**src/rtl/fetch_queue_if.sv**
```systemverilog
// Fetch-to-decode bundle: instruction memory read port plus the decode-facing pair handshake.
// The master side is the fetch queue; the slave side is memory plus decode.
interface fetch_queue_if #(
    parameter int unsigned PC_W = 7
);
    logic [PC_W:0]   imem_addr;
    logic [63:0]     imem_rdata;
    logic            out_valid;
    logic            out_ready;
    logic [31:0]     instr_1;
    logic [31:0]     instr_2;
    logic [PC_W-1:0] pc1;
    logic [PC_W-1:0] pc2;
    logic [31:0]     c_stamp;

    modport master (
        output imem_addr,
        input  imem_rdata,
        output out_valid,
        input  out_ready,
        output instr_1,
        output instr_2,
        output pc1,
        output pc2,
        output c_stamp
    );

    modport slave (
        input  imem_addr,
        output imem_rdata,
        input  out_valid,
        output out_ready,
        input  instr_1,
        input  instr_2,
        input  pc1,
        input  pc2,
        input  c_stamp
    );
endinterface

```
**src/rtl/fetch_queue.sv**
```systemverilog
// Dual-wide fetch stage: reads one 8-byte instruction pair per cycle into a small FIFO
// that feeds decode under valid/ready, draining and halting at program end.
module fetch_queue #(
    parameter int unsigned IMEM_BYTES = 128,
    parameter int unsigned PC_W       = 7,
    parameter int unsigned QDEPTH     = 4
) (
    input  logic               clk_i,
    input  logic               rst_i,
    input  logic               start_i,
    fetch_queue_if.master      bus,
    output logic [31:0]        cycle_count_o,
    output logic [31:0]        total_instr_count_o,
    output logic               busy_o,
    output logic               done_o
);
    localparam int unsigned AW = $clog2(QDEPTH);

    typedef enum logic [1:0] {StIdle, StFetch, StDrain, StDone} state_e;

    state_e          state_q, state_d;
    logic [PC_W:0]   pc_q, pc_d;
    logic [AW-1:0]   wptr_q, rptr_q;
    logic [AW:0]     count_q;
    logic [31:0]     cyc_q, tot_q;

    logic [63:0]     pair_mem_q  [QDEPTH];
    logic [PC_W-1:0] pc_mem_q    [QDEPTH];
    logic [31:0]     stamp_mem_q [QDEPTH];

    logic            empty, full, pop, push_ok, push, is_zero, last_pair;
    logic [PC_W+1:0] pc_next;
    logic [1:0]      n_nonzero;

    assign empty     = (count_q == '0);
    assign full      = (count_q == (AW+1)'(QDEPTH));
    assign pop       = !empty && bus.out_ready;
    // A full queue can still accept when decode frees the head in the same cycle.
    assign push_ok   = (state_q == StFetch) && (!full || pop);
    assign is_zero   = (bus.imem_rdata == 64'd0);
    assign push      = push_ok && !is_zero;
    assign pc_next   = {1'b0, pc_q} + (PC_W+2)'(8);
    assign last_pair = (pc_next >= (PC_W+2)'(IMEM_BYTES));
    assign n_nonzero = {1'b0, |bus.imem_rdata[63:32]} + {1'b0, |bus.imem_rdata[31:0]};

    always_comb begin
        state_d = state_q;
        pc_d    = pc_q;
        unique case (state_q)
            StIdle: begin
                if (start_i) state_d = StFetch;
            end
            StFetch: begin
                if (push) pc_d = pc_next[PC_W:0];
                if (push_ok && (is_zero || last_pair)) state_d = StDrain;
            end
            StDrain: begin
                if (empty) state_d = StDone;
            end
            StDone: begin
                state_d = StDone;
            end
            default: state_d = StIdle;
        endcase
    end

    always_ff @(posedge clk_i) begin
        if (rst_i) begin
            state_q <= StIdle;
            pc_q    <= '0;
            wptr_q  <= '0;
            rptr_q  <= '0;
            count_q <= '0;
            cyc_q   <= '0;
            tot_q   <= '0;
        end else begin
            state_q <= state_d;
            pc_q    <= pc_d;
            if (push) wptr_q <= wptr_q + 1'b1;
            if (pop)  rptr_q <= rptr_q + 1'b1;
            count_q <= count_q + (AW+1)'(push) - (AW+1)'(pop);
            if (state_q == StFetch || state_q == StDrain) cyc_q <= cyc_q + 32'd1;
            if (push) tot_q <= tot_q + 32'(n_nonzero);
        end
    end

    // Storage needs no reset: stale entries are never visible past the valid mask.
    always_ff @(posedge clk_i) begin
        if (push) begin
            pair_mem_q[wptr_q]  <= bus.imem_rdata;
            pc_mem_q[wptr_q]    <= pc_q[PC_W-1:0];
            stamp_mem_q[wptr_q] <= cyc_q;
        end
    end

    always_comb begin
        bus.imem_addr = (state_q == StFetch) ? pc_q : '0;
        bus.out_valid = !empty;
        bus.instr_1   = '0;
        bus.instr_2   = '0;
        bus.pc1       = '0;
        bus.pc2       = '0;
        bus.c_stamp   = '0;
        if (!empty) begin
            bus.instr_1 = pair_mem_q[rptr_q][63:32];
            bus.instr_2 = pair_mem_q[rptr_q][31:0];
            bus.pc1     = pc_mem_q[rptr_q];
            bus.pc2     = pc_mem_q[rptr_q] + PC_W'(4);
            bus.c_stamp = stamp_mem_q[rptr_q];
        end
    end

    assign cycle_count_o       = cyc_q;
    assign total_instr_count_o = tot_q;
    assign busy_o              = (state_q == StFetch) || (state_q == StDrain);
    assign done_o              = (state_q == StDone);
endmodule

```
**src/flat_wrapper.sv**
```systemverilog
// flat-port wrapper written by rule: the top's interface ports become plain ports
module fetch_queue_flat 
#(
    parameter int unsigned IMEM_BYTES = 128,
    parameter int unsigned PC_W       = 7,
    parameter int unsigned QDEPTH     = 4
)
  (clk_i, rst_i, start_i, cycle_count_o, total_instr_count_o, busy_o, done_o, bus_imem_addr, bus_imem_rdata, bus_out_valid, bus_out_ready, bus_instr_1, bus_instr_2, bus_pc1, bus_pc2, bus_c_stamp);
  fetch_queue_if #(.PC_W(PC_W)) bus_i ();
  input  logic clk_i;
  input  logic rst_i;
  input  logic start_i;
  output logic [31:0] cycle_count_o;
  output logic [31:0] total_instr_count_o;
  output logic busy_o;
  output logic done_o;
  output wire logic [$bits(bus_i.imem_addr)-1:0] bus_imem_addr;
  input wire logic [$bits(bus_i.imem_rdata)-1:0] bus_imem_rdata;
  output wire logic [$bits(bus_i.out_valid)-1:0] bus_out_valid;
  input wire logic [$bits(bus_i.out_ready)-1:0] bus_out_ready;
  output wire logic [$bits(bus_i.instr_1)-1:0] bus_instr_1;
  output wire logic [$bits(bus_i.instr_2)-1:0] bus_instr_2;
  output wire logic [$bits(bus_i.pc1)-1:0] bus_pc1;
  output wire logic [$bits(bus_i.pc2)-1:0] bus_pc2;
  output wire logic [$bits(bus_i.c_stamp)-1:0] bus_c_stamp;
  assign bus_imem_addr = bus_i.imem_addr;
  assign bus_i.imem_rdata = bus_imem_rdata;
  assign bus_out_valid = bus_i.out_valid;
  assign bus_i.out_ready = bus_out_ready;
  assign bus_instr_1 = bus_i.instr_1;
  assign bus_instr_2 = bus_i.instr_2;
  assign bus_pc1 = bus_i.pc1;
  assign bus_pc2 = bus_i.pc2;
  assign bus_c_stamp = bus_i.c_stamp;
  fetch_queue #(.IMEM_BYTES(IMEM_BYTES), .PC_W(PC_W), .QDEPTH(QDEPTH)) u_core (.clk_i(clk_i), .rst_i(rst_i), .start_i(start_i), .bus(bus_i), .cycle_count_o(cycle_count_o), .total_instr_count_o(total_instr_count_o), .busy_o(busy_o), .done_o(done_o));
endmodule
```
**config.mk**
```make
export PLATFORM = ihp-sg13g2
export DESIGN_NAME = fetch_queue_flat
export DESIGN_NICKNAME = d
export VERILOG_FILES = /design/src/rtl/fetch_queue_if.sv /design/src/rtl/fetch_queue.sv /design/src/flat_wrapper.sv
export SDC_FILE = /design/constraint.sdc
export NUM_CORES = 1
export LEC_CHECK = 0
export ABC_CLOCK_PERIOD_IN_PS = 2070
export BUFFER_PORTS_ARGS = -buffer_cell sg13g2_buf_2
export CAP_MARGIN = 15
export CORE_UTILIZATION = 30
export DETAILED_ROUTE_END_ITERATION = 8
export SLEW_MARGIN = 20
export SYNTH_ARGS = -nofsm -noshare
export SYNTH_HDL_FRONTEND = slang
export SYNTH_SLANG_ARGS = --single-unit
```
**constraint.sdc**
```tcl
create_clock -name clk_i -period 2.07 [get_ports clk_i]
set_clock_uncertainty 0.1 [all_clocks]
set_input_delay 0.3105 -clock clk_i [delete_from_list [all_inputs] [get_ports clk_i]]
set_output_delay 0.3105 -clock clk_i [all_outputs]
set_load 0.02 [all_outputs]
```
# == Yosys cells after proc, flatten, opt, wreduce, memory -nomap -nowiden ==
# Memories as Yosys holds them, arrays and structs flattened. A register that Yosys moved wholly into a read port is not among the register bits.
# Cells that the tools add are included.
# classes
add_sub_neg,9
multipliers,0
div,0
n_lt_le_gt_ge,1
eq_ne,7
n_shift,0
muxes,18
bitwise_logic,0
n_reduce_logical,17
# op_table
operator,count
32-bit two-way mux,3
64-bit zero test,1
32-bit OR reduction,2
32-bit by 1-bit adder with 32-bit output (second input constant),1
32-bit by 2-bit adder with 32-bit output,1
2-bit two-way mux,9
7-bit two-way mux,2
8-bit by 4-bit adder with 9-bit output (second input constant),1
9-bit by 8-bit >= comparator with 1-bit output (second input constant),1
8-bit two-way mux,1
2-bit one-hot mux with 4 select lines,1
7-bit by 3-bit adder with 7-bit output (second input constant),1
2-bit by 1-bit adder with 2-bit output (second input constant),2
2-bit equality test (second input constant),2
1-bit logical AND,4
2-bit by 1-bit != test with 1-bit output (second input constant),2
3-bit by 1-bit adder with 3-bit output,1
3-bit equality test (second input constant),1
1-bit zero test,3
3-bit zero test,1
1-bit logical OR,3
3-bit AND reduction,1
3-bit by 1-bit subtractor with 3-bit output,1
1-bit by 1-bit adder with 2-bit output,1
5 further kinds,6
# totals
regBits,81
latch_bits,0
ram_bits,412
romBits,0
output_inout_bits,185
memories,3
# mem_list
name,depth,word_bits,read_ports,rd_ports_with_merged_regs,write_ports,line,source
u_core.pair_mem_q,4,64,1,1,1,fetch_queue.sv:27,logic [63:0] pair_mem_q [QDEPTH];
u_core.stamp_mem_q,4,32,1,1,1,fetch_queue.sv:29,logic [31:0] stamp_mem_q [QDEPTH];
u_core.pc_mem_q,4,7,1,1,1,fetch_queue.sv:28,logic [PC_W-1:0] pc_mem_q [QDEPTH];

# == Logic depth before layout (Yosys ltp) ==
# Gate-level depths: netlist (run 1).
# logic_depth
depth_word,8
mapped_depth,12
depth_no_buf,6

# == Worst setup path before layout (run 1) ==
# OpenSTA, ideal clock, no wires.
# synth_timing
path_kind,input -> register
startpoint,in bus_imem_rdata[57]
endpoint,mem u_core.stamp_mem_q[1][6]
arrival_time_ns,1.575
required_ns,1.848
setup_slack_ns,0.273
stages,11
cell_sequence,buf_4 > nor4_1 > nand4_1 > nor4_2 > buf_8 > nor2_2 > nand3_1 > buf_8 > buf_16 > buf_16 > mux2_1
# synth_via
elab_chain_len,5
# synth_lines
element,line,source
from (decl),flat_wrapper.sv:18,input wire logic [$bits(bus_i.imem_rdata)-1:0] bus_imem_rdata;
64-bit zero test,fetch_queue.sv:40,assign is_zero = (bus.imem_rdata == 64'd0);
1-bit zero test,fetch_queue.sv:41,assign push = push_ok && !is_zero;
1-bit logical AND,fetch_queue.sv:41,
1-bit two-way mux,fetch_queue.sv:89,if (push) begin
1-bit two-way mux (not written as such),fetch_queue.sv:92,stamp_mem_q[wptr_q] <= cyc_q;
to (decl),fetch_queue.sv:29,
# Every way passes these cells.

# == Worst setup path after layout (run 1) ==
# layout_timing
startpoint,in bus_imem_rdata[10]
endpoint,mem u_core.stamp_mem_q[3][26]
# Same word-level chain as after synthesis.

==> summary.txt, run 1 <==
Yosys
  • Synth cell types: 36
  • Synth area leader: dfrbpq_1
  • Most area-consuming cells after synthesis: dfrbpq_1, mux2_1, mux4_1
  • Post-Syn Area: 42,750 µm²
  • Cells after Synth: around 1,700
  • Ys Warns: 1
  • Sequential fraction of the synthesis area: 55.00%
  • Seq cells post-synth: between 400 and 500
  • Mean Syn Cell Area: 24.81 µm²
  • Yosys top cell area share: 55.00%

Final layout
  • Area growth from synthesis to layout: 22.81%
  • Area of the multi-input gates: ~16,000 µm²
  • Final cell area excluding filler cells: 52,510 µm²
  • Antenna Cells: 0
  • Nets: around 2,600
  • Sequential cell area: 23,520 µm²
  • Fill count: 8,488
  • Share of layout cells above drive strength 1: 18.08%

Die
  • Starting density of the core: 30.32%
  • Core region area: 141,000 µm²
  • Area of the die: 170,200 µm²
  • Rows: 99
  • Tap Count: 0
  • Die Height: 412.5 µm
  • Die Wd: 412.5 µm
  • Boundary pin count: 253

Routing
  • First-pass detailed-route iteration total: 4
  • Total Wirelength: 82,790 µm
  • Vias: between 10,000 and 15,000
  • DR WL/cell: approximately 32 µm
  • Starting DRC count in detailed routing: 513
  • Vias per cell: 5.436
  • Routed Metal4 length: 377 µm
  • Metal3 WL post-DR: slightly below 40,000 µm
  • Metal2 Routed Length: 43,510 µm
  • Post-route ant nets: 0
  • DRC viols: 0

Placement
  • Hpwl dp: 63,840 µm
  • Place WS: -0.3026 ns
  • Placed Area: 48,770 µm²
  • RD Place Congestion: 0.5117
  • Port Buffers: 244

Setup path
  • R2r startpoint: u_core.state_q[0]$_SDFFE_PP0P_
  • CP Max Fanout: 8
  • Worst r2r path cells: 7
  • Crit Path Category: input pin to register
  • Setup crit start kind: input pin
  • Critical Path End Type: register
  • Worst path required time: 2.18 ns
  • CP Data Arrival Time: about 2.0 ns
  • Reg-to-reg setup timing slack: 0.22 ns
  • Reg2reg end: u_core.cycle_count_o[14]$_SDFFE_PP0P_

Timing
  • Final setup fails: 0
  • Final period util: 91.58%
  • Final Critical Period: approximately 1.9 ns
  • Hold Violations, Final: 0
  • Slew @ Worst Pin: 0.4129 ns
  • Slew Viols, Final: 0
  • Relative slew slack: 83.53%
  • RSZ-0062 raised after global routing: no
  • Max Fclk: 527.5 MHz
  • Max-fanout violation count: 1
  • Setup slack after layout: between 0.15 and 0.2 ns

CTS
  • TritonCTS Buffers: 77
  • Clock insertion delay at the later pin of the skew report: 0.33 ns
  • H-tree depth: 4
  • CTS tree: done
  • Clk sinks: 480
  • Clk root buf: buf_16
  • Hold_buf cts: 0
  • Clock Pin Slew Worst Setup and Hold Paths: 0.02 ns
  • Clk buf depth: 3

Global route
  • Total grt overflow: 0
  • Largest net degree at the start of global routing: 17
  • First-pass GRT wire length: between 100,000 and 150,000 µm
  • Number of antenna violations at the first check in global routing: 0
  • Vias in the first global route: between 15,000 and 20,000
  • Total Routing Usage GR: 6.300%

Run status
  • Status: finished, violations left
  • Failing checks: fanout limit

Hold path
  • Hold Crit Depth: 3
  • Hold crit path type: input pin to register
  • Hold EP: u_core.state_q[0]$_SDFFE_PP0P_
  • Hold wc startpoint: start_i

Power and ir drop
  • Overall Power: 0.02662 W
  • Pleak: 5910 nW
  • Worst vdd ir: 8.412 mV
  • Power Dens Cells: 507.0 nW/µm²

Job
  • Count of max-cap constraint violations: 0
## Yosys cell counts
cell / count
and3_1: 1
buf_4: 48
xor2_1: 12
a21oi_1: 14
nor2_1: 82
and2_1: 110
nor4_2: 2
mux4_1: 100
tiehi: 1
nor2_2: 1
or3_1: 13
a21o_1: 3
nor3_2: 2
nor4_1: 27
nor3_1: 26
xnor2_1: 28
mux2_1: 421
nand2b_1: 2
nand2_1: 28
or4_1: 4
buf_1: 113
or2_1: 5
and4_1: 7
a221oi_1: 2
buf_8: 26
buf_2: 44
dfrbpq_1: 480
buf_16: 17
nand3b_1: 2
nor2b_1: 19
inv_1: 26
a22oi_1: 2
o21ai_1: 20
nand3_1: 14
nand4_1: 20
tielo: 1
## power by group
part,total (W),internal [W],switching [W]
sequential,0.0153,0.0147,0.000541
clock,0.00859,0.00568,0.00290
combinational,0.00277,0.00172,0.00105
total,0.0266,0.0221,0.00449
## worst max-delay path by stage
stage                                          startpoint                                    end  slack, ns  cells past startpoint
global route        u_core.cycle_count_o[16]$_SDFFE_PP0P_  u_core.cycle_count_o[31]$_SDFFE_PP0P_      0.004                      7
finish                                 bus_imem_rdata[10]    u_core.stamp_mem_q[3][26]$_DFFE_PP_       0.17                     12
detailed placement                     bus_imem_rdata[10]    u_core.stamp_mem_q[3][26]$_DFFE_PP_      -0.30                     12
global placement                       bus_imem_rdata[10]    u_core.stamp_mem_q[3][26]$_DFFE_PP_      -0.31                     12
floorplan                              bus_imem_rdata[57]     u_core.stamp_mem_q[1][6]$_DFFE_PP_       0.27                     11
CTS                        u_core.state_q[0]$_SDFFE_PP0P_    u_core.stamp_mem_q[2][15]$_DFFE_PP_       0.01                      7
## cell families (layout without fill, tap and decap cells)
| group | count (synthesis) | in the layout | synth area share (%) |
|---|---|---|---|
| AOI/OAI and AO/OA | 41 | 41 | 0.9292 |
| xor gates and xnor gates | 40 | 40 | 1.358 |
| DFF | 480 | 480 | 55.00 |
| and+or+nand+nor | 365 | 365 | 7.851 |
| buffers and inverters | 274 | 648 | 8.050 |
| other | 2 | 488 | 0.03395 |
| muxes | 521 | 521 | 26.78 |
## metal layers
layer / vias to the layer above / part of all wire [%] / track usage (%)
Metal1: 7744 / - / -
Metal2: 6246 / 53 / 14.63
Metal3: 51 / 47 / 10.87
Metal4: 0 / 0.46 / 0
Metal5: - / 0 / 0
## flip-flops by register name (all words and copies together), names as in the netlist, named ones only
| register | flops |
|---|---|
| u_core.stamp_mem_q | 128 |
| u_core.rptr_q | 2 |
| u_core.pair_mem_q | 256 |
| u_core.pc_mem_q | 16 |
| u_core.total_instr_count_o | 32 |
| u_core.cycle_count_o | 32 |
| u_core.count_q | 3 |
| u_core.state_q | 2 |
| u_core.pc_q | 5 |
| u_core.wptr_q | 2 |
## placed cells by master, fill, tap and decap left out, drive strengths merged, types with 19 or more instances in the layout
| cell | netlist | routed |
|---|---|---|
| mux2 | 421 | 421 |
| xnor2 | 28 | 28 |
| nor4 | 29 | 29 |
| nor3 | 28 | 28 |
| inv | 26 | 26 |
| and2 | 110 | 110 |
| tiehi | 1 | 480 |
| nor2 | 83 | 83 |
| dfrbpq | 480 | 480 |
| nand2 | 28 | 28 |
| nand4 | 20 | 20 |
| mux4 | 100 | 100 |
| nor2b | 19 | 19 |
| buf | 248 | 622 |
| o21ai | 20 | 20 |
## layout make-up
cell class / instances / area share (%)
Tie cell: 488 / 6.745
Multi-Input combinational cell: 967 / 30.08
Inverter: 26 / 0.2695
Timing Repair Buffer: 541 / 11.12
Clock buffer: 81 / 6.997
Sequential cell: 480 / 44.79
## metrics by stage
| stage | TNS, ns | hold slack, ns | util, % | std cells |
|---|---|---|---|---|
| 4_1_cts | 0 | 0.06172 | 37.21 | 2581 |
| 3_3_place_gp | -108.27 | 0.2075 | 34.59 | 2500 |
| 5_1_grt | 0 | 0.08789 | 37.24 | 2583 |
| 3_5_place_dp | -92.64 | 0.2092 | 34.59 | 2500 |
| 2_1_floorplan | 0 | 0.1986 | - | 2209 |
| 6_report | 0 | 0.1570 | 37.24 | 2583 |
## what timing repair did
item | CTS | global route
resized for setup | 6 | 4
setup buffers | 0 | 2
endpoints found under the setup margin | 82 | 102
pin swaps | 0 | 1
## worst max-delay path, cell delays in order
cell	delay (ns)
buf_2	0.06
nor4_1	0.34
buf_1	0.16
nand4_1	0.15
buf_4	0.12
nor4_2	0.10
buf_2	0.12
nor2_2	0.04
nand3_1	0.08
buf_4	0.19
buf_2	0.15
mux2_1	0.17
Power figures use the tool's default switching activity.
==> run 2: changes to the inputs <==
REMOVE_ABC_BUFFERS = 1   (was default)
==> summary.txt, run 2 (synthesized netlist as in run 1, its figures left out) <==
Final layout
  • Fin util: 37.10% (-0.14 points)
  • Regs by FF count: u_core.pair_mem_q (256), u_core.stamp_mem_q (128)
  • Nets: 2,643 (-0.23%)
  • Max reg flops: 256 (unchanged)
  • Filler-free cell count of the finished design: 2,577 (-0.23%)
  • Sequential cell area: 23,510 µm² (about the same)
  • Fill count: 8,562 (+0.87%)
  • Area growth from synthesis to layout: 22.35%
  • Most flops, register: u_core.pair_mem_q
  • Antenna Cells: 0 (unchanged)
  • Area of the multi-input gates: 15,810 µm² (+0.13%)
  • Commonest non-fill, non-tap cells in the layout: dfrbpq_1, tiehi, mux2_1
  • Share of layout cells above drive strength 1: 17.38% (-0.70 points)

Routing
  • Starting DRC count in detailed routing: 472 (-8.0%)
  • DR WL/cell: 31.59 µm (-1.4%)
  • Post-route ant nets: 0 (unchanged)
  • First-pass detailed-route iteration total: 4 (unchanged)
  • Routed Metal4 length: 458 µm (+21%)
  • Metal2 Routed Length: 41,520 µm (-4.6%)
  • Total Wirelength: 81,410 µm (-1.7%)
  • Metal3 WL post-DR: 39,430 µm (+1.4%)
  • DRC viols: 0 (unchanged)
  • Vias per cell: 5.465 (+0.54%)
  • Vias: 14,080 (+0.31%)

CTS
  • Clk sinks: 480 (unchanged)
  • Clock insertion delay at the later pin of the skew report: 0.33 ns (about the same)
  • Clock Pin Slew Worst Setup and Hold Paths: 0.02 ns (about the same)
  • Clk root buf: buf_16
  • H-tree depth: 4 (unchanged)
  • TritonCTS Buffers: 77 (unchanged)
  • Hold_buf cts: 0 (unchanged)
  • Clk buf depth: 3 (unchanged)
  • CTS tree: done
  • Post-CTS setup buffers: 0 (unchanged)

Run status
  • Failing checks: fanout limit
  • Status: finished, violations left

Setup path
  • Crit Path Category: input pin to register
  • Worst r2r path cells: 8 (+1)
  • CP Data Arrival Time: 2.07 ns (+0.07 ns)
  • Critical Path End Type: register
  • Worst path required time: 2.18 ns (about the same)
  • Setup crit start kind: input pin
  • CP Max Fanout: 7 (-1)

Timing
  • Final Critical Period: 1.955 ns (+0.05963 ns)
  • Final period util: 94.47% (+2.9 points)
  • Slew @ Worst Pin: 0.4304 ns (+0.01754 ns)
  • RSZ-0062 raised after global routing: no
  • Hold Violations, Final: 0 (unchanged)
  • Max Fclk: 511.4 MHz (-3.0%)
  • Max-fanout violation count: 1 (unchanged)
  • Final setup fails: 0 (unchanged)
  • Setup TNS: 0 ns (unchanged)
  • Relative slew slack: 82.84% (-0.70 points)
  • Min Hold Slack: 0.1252 ns (-0.03178 ns)
  • Slew Viols, Final: 0 (unchanged)

Global route
  • First-pass GRT wire length: 120,000 µm (-1.8%)
  • Total Routing Usage GR: 6.177% (-0.12 points)
  • Total grt overflow: 0 (unchanged)
  • Largest net degree at the start of global routing: 17 (unchanged)
  • Vias in the first global route: 15,720 (-0.019%)
  • Number of antenna violations at the first check in global routing: 0 (unchanged)

Die
  • Rows: 99 (unchanged)
  • Die Height: 412.5 µm (unchanged)
  • Area of the die: 170,200 µm² (unchanged)
  • Boundary pin count: 253 (unchanged)
  • Core region area: 141,000 µm² (unchanged)
  • Die Wd: 412.5 µm (unchanged)
  • Starting density of the core: 30.32% (unchanged)
  • Tap Count: 0 (unchanged)

Placement
  • Hpwl dp: 62,540 µm (-2.0%)
  • Port Buffers: 244 (unchanged)
  • Inst Count DP: 2,496 (-0.16%)
  • RD Place Congestion: 0.5261 (+2.8%)

Power and ir drop
  • Power Dens Cells: 508.5 nW/µm² (+0.28%)
  • Worst vdd ir: 7.760 mV (-7.8%)
  • Sequential share of power: 57.4% (about the same)
  • Switching pwr: 0.004465 W (-0.55%)
  • Internal power: 0.02213 W (about the same)
  • Pleak: 5903 nW (-0.12%)
  • Sw Share: 16.79% (-0.077 points)
  • Combinational fraction of design power: 10.4% (about the same)
  • Clk network pwr share: 32.2% (about the same)
  • Overall Power: 0.02660 W (about the same)

Hold path
  • Hold Crit Depth: 3 (unchanged)
  • Hold crit path type: input pin to register

Job
  • Count of max-cap constraint violations: 0 (unchanged)
==> run 2: power by group through the flow <==
stage          sequential, W  clock [W]  combinational [W]
2_1_floorplan         0.0152          0            0.00244
3_3_place_gp          0.0154          0            0.00274
3_5_place_dp          0.0154          0            0.00277
4_1_cts               0.0153    0.00870            0.00279
5_1_grt               0.0154    0.00903            0.00300
6_report              0.0153    0.00857            0.00276
==> run 2: repair_timing <==
action,in CTS,in global routing
resized for setup,7,7
setup endpoints to repair,59,30
cloned,0,0
pin swaps,0,0
endpoints found under the hold margin,0,0
==> run 2: per-stage QoR <==
step,instance area (µm²),setup WS (ns)
after floorplan,42980,-4.210
after global placement,48560,-0.3852
after detailed placement,48560,-0.4169
after CTS,52280,0.005384
after global routing,52310,0.001759
final,52310,0.1146
==> run 2: layout make-up <==
cell class,count,area share (%)
clock buffer,81,7.024
inverter,26,0.2705
multi-input combinational,967,30.23
sequential,480,44.95
tie,488,6.770
timing repair buffer,535,10.76
==> run 2: final timing paths <==
kind / startpoint / to / slack [ns]
worst max-delay path: bus_imem_rdata[40] / u_core.pair_mem_q[1][5]$_DFFE_PP_ / 0.11
worst min-delay path: start_i / u_core.state_q[0]$_SDFFE_PP0P_ / 0.13
worst max register to register: u_core.state_q[0]$_SDFFE_PP0P_ / u_core.cycle_count_o[31]$_SDFFE_PP0P_ / 0.26
worst min register to register: u_core.stamp_mem_q[1][18]$_DFFE_PP_ / u_core.stamp_mem_q[1][18]$_DFFE_PP_ / 0.21
==> run 2: layer usage <==
| metal | vias up | part of all wire [%] | track usage, % |
|---|---|---|---|
| Metal1 | 7720 | - | - |
| Metal2 | 6270 | 51 | 13.86 |
| Metal3 | 94 | 48 | 11.05 |
| Metal4 | 0 | 0.56 | 0 |
| Metal5 | - | 0 | 0 |
==> run 2: worst max-delay path: stages <==
cell	delay [ns]
buf_2	0.06
nor4_1	0.38
buf_1	0.17
nand4_1	0.16
nor4_2	0.22
nor2_2	0.08
nand3_1	0.12
buf_2	0.19
buf_1	0.18
mux2_1	0.19
==> run 3: changes to the inputs <==
CORE_ASPECT_RATIO = 0.8   (was default)
==> summary.txt, run 3 (synthesized netlist as in run 1, its figures left out) <==
Final layout
  • Most flops, register: u_core.pair_mem_q
  • Area growth from synthesis to layout: 23.18%
  • Max reg flops: 256 (unchanged)
  • Commonest non-fill, non-tap cells in the layout: dfrbpq_1, tiehi, mux2_1
  • Share of layout cells above drive strength 1: 18.01% (+0.63 points)
  • Antenna Cells: 0 (unchanged)
  • Regs by FF count: u_core.pair_mem_q (256), u_core.stamp_mem_q (128)
  • Nets: 2,620 (-0.87%)

Global route
  • Total Routing Usage GR: 6.259% (+0.082 points)
  • Number of antenna violations at the first check in global routing: 0 (unchanged)
  • GRT Metal4 Usage: 0.007362% (+0.0074 points)
  • Largest net degree at the start of global routing: 17 (unchanged)
  • First-pass GRT wire length: 121,200 µm (+1.0%)
  • GRT Max-Usage Layer: Metal2
  • Vias in the first global route: 15,720 (+0.051%)
  • Total grt overflow: 0 (unchanged)
  • Metal3 usage: 11.66% (+0.61 points)
  • Metal2 Use GR: 13.47% (-0.39 points)

Die
  • Rows: 88 (-11%)
  • Area of the die: 170,300 µm² (about the same)
  • Die Height: 372.7 µm (-9.7%)
  • Starting density of the core: 30.50% (+0.18 points)
  • Die Wd: 457.1 µm (+11%)
  • Tap Count: 0 (unchanged)
  • Boundary pin count: 253 (unchanged)
  • Core region area: 140,200 µm² (-0.58%)

Placement
  • Place WS: -0.3952 ns (+0.02175 ns)
  • RD Place Congestion: 0.5109 (-2.9%)
  • Port Buffers: 244 (unchanged)
  • Hpwl dp: 62,590 µm (about the same)

Power and ir drop
  • Worst vdd ir: 18.60 mV (+140%)
  • Sequential share of power: 57.3% (about the same)
  • Pleak: 5851 nW (-0.88%)
  • Power Dens Cells: 506.4 nW/µm² (-0.41%)
  • Switching pwr: 0.004505 W (+0.90%)
  • Sw Share: 16.89% (+0.11 points)
  • Clk network pwr share: 32.3% (about the same)
  • Internal power: 0.02216 W (+0.13%)
  • Combinational fraction of design power: 10.4% (about the same)
  • Overall Power: 0.02667 W (+0.26%)

Job
  • Count of max-cap constraint violations: 0 (unchanged)

CTS
  • Clock insertion delay at the later pin of the skew report: 0.33 ns (about the same)
  • Clk root buf: buf_16
  • CTS tree: done
  • Clock Pin Slew Worst Setup and Hold Paths: 0.03 ns (about the same)
  • TritonCTS Buffers: 77 (unchanged)
  • Clk buf depth: 3 (unchanged)
  • H-tree depth: 4 (unchanged)
  • Clk sinks: 480 (unchanged)

Timing
  • Setup slack after layout: 0.1401 ns (+0.02550 ns)
  • Final setup fails: 0 (unchanged)
  • RSZ-0062 raised after global routing: no
  • Hold Violations, Final: 0 (unchanged)
  • Max-fanout violation count: 1 (unchanged)
  • Final Critical Period: 1.930 ns (-0.02550 ns)
  • Slew Viols, Final: 0 (unchanged)
  • Min Hold Slack: 0.1077 ns (-0.01755 ns)
  • Slew @ Worst Pin: 0.3614 ns (-0.06901 ns)
  • Max Fclk: 518.2 MHz (+1.3%)
  • Relative slew slack: 85.59% (+2.8 points)
  • Final period util: 93.23% (-1.2 points)

Routing
  • Vias per cell: 5.421 (-0.81%)
  • Post-route ant nets: 0 (unchanged)
  • First-pass detailed-route iteration total: 4 (unchanged)
  • Total Wirelength: 81,950 µm (+0.67%)
  • DRC viols: 0 (unchanged)
  • DR WL/cell: 32.09 µm (+1.6%)
  • Vias: 13,850 (-1.7%)
  • Starting DRC count in detailed routing: 411 (-13%)

Setup path
  • Slowest cell delay on critical path: 0.34 ns (-0.04 ns)
  • Most used cell, CP: buf_4
  • CP Cell Sequence: buf_2 > nor4_1 > nand4_1 > buf_4 > nor4_2 > nor2_2 > nand3_1 > buf_4 > buf_1 > mux2_1
  • Reg-to-reg setup timing slack: 0.23 ns (-0.03 ns)
  • Worst path required time: 2.18 ns (about the same)
  • CP top delay family: simple AND/OR/NAND/NOR gates
  • Worst path bufs/invs: 4 (unchanged)
  • Crit Path Category: input pin to register
  • CP Max Fanout: 8 (+1)
  • Critical Path End Type: register
  • CP Data Arrival Time: 2.04 ns (-0.03 ns)
  • Setup crit start kind: input pin
  • Slowest-stage cell, CP: nor4_1

Hold path
  • Hold crit path type: input pin to register

Run status
  • Failing checks: fanout limit
  • Status: finished, violations left
[run 3: path summary, 6_finish.rpt]
| check | startpoint | end | depth (start not counted) |
|---|---|---|---|
| hold reg to reg | u_core.pair_mem_q[0][13]$_DFFE_PP_ | u_core.pair_mem_q[0][13]$_DFFE_PP_ | 1 |
| setup / recovery | bus_imem_rdata[48] | u_core.stamp_mem_q[1][2]$_DFFE_PP_ | 10 |
| setup reg to reg | u_core.state_q[0]$_SDFFE_PP0P_ | u_core.cycle_count_o[31]$_SDFFE_PP0P_ | 7 |
| hold / removal | bus_imem_rdata[44] | u_core.pair_mem_q[1][44]$_DFFE_PP_ | 2 |
[run 3: power groups by stage]
stage                     clock [W]  combinational (W)  sequential (W)
after CTS                   0.00875            0.00282          0.0153
final                       0.00861            0.00278          0.0153
after detailed placement          0            0.00277          0.0154
after global routing        0.00912            0.00302          0.0154
after floorplan                   0            0.00244          0.0152
after global placement            0            0.00274          0.0154
[run 3: what timing repair did]
item | CTS | global route
pin swaps | 0 | 1
hold buffers | 25 | 0
endpoints found under the setup margin | 5 | 23
gates resized for setup | 3 | 2
endpoints found under the hold margin | 75 | 0
setup buffers | 0 | 2
gates cloned | 0 | 0
[run 3: layout make-up]
| class | count | area, µm² |
|---|---|---|
| timing repair buffer | 512 | 5984 |
| sequential | 480 | 23510 |
| multi-input combinational | 967 | 15810 |
| inverter | 26 | 141.5 |
| fill | 8431 | 87520 |
| tie | 488 | 3542 |
| clock buffer | 81 | 3674 |
[run 3: stage by stage]
stage,cell area (µm²),TNS [ns],cells,util [%]
global placement,48540,-136.39,2446,34.62
detailed placement,48540,-133.65,2446,34.62
floorplan,42980,-1570.19,1961,-
finish,52660,0,2554,37.57
global route,52660,0,2554,37.57
CTS,52630,0,2552,37.55
[run 3: worst register-to-register path, stage delays in order (launching register included)]
cell,delay [ns]
dfrbpq_1,0.25
xor2_1,0.32
and4_1,0.35
nand4_1,0.16
buf_1,0.18
nor3_2,0.16
nand3_1,0.11
a21oi_1,0.09
[run 3: routing by layer]
metal | wire length, µm | part of all wire (%) | vias up
Metal5 | 29 | 0.035 | -
Metal4 | 191 | 0.23 | 5
Metal3 | 41540 | 51 | 42
Metal2 | 40190 | 49 | 6131
Metal1 | - | - | 7667
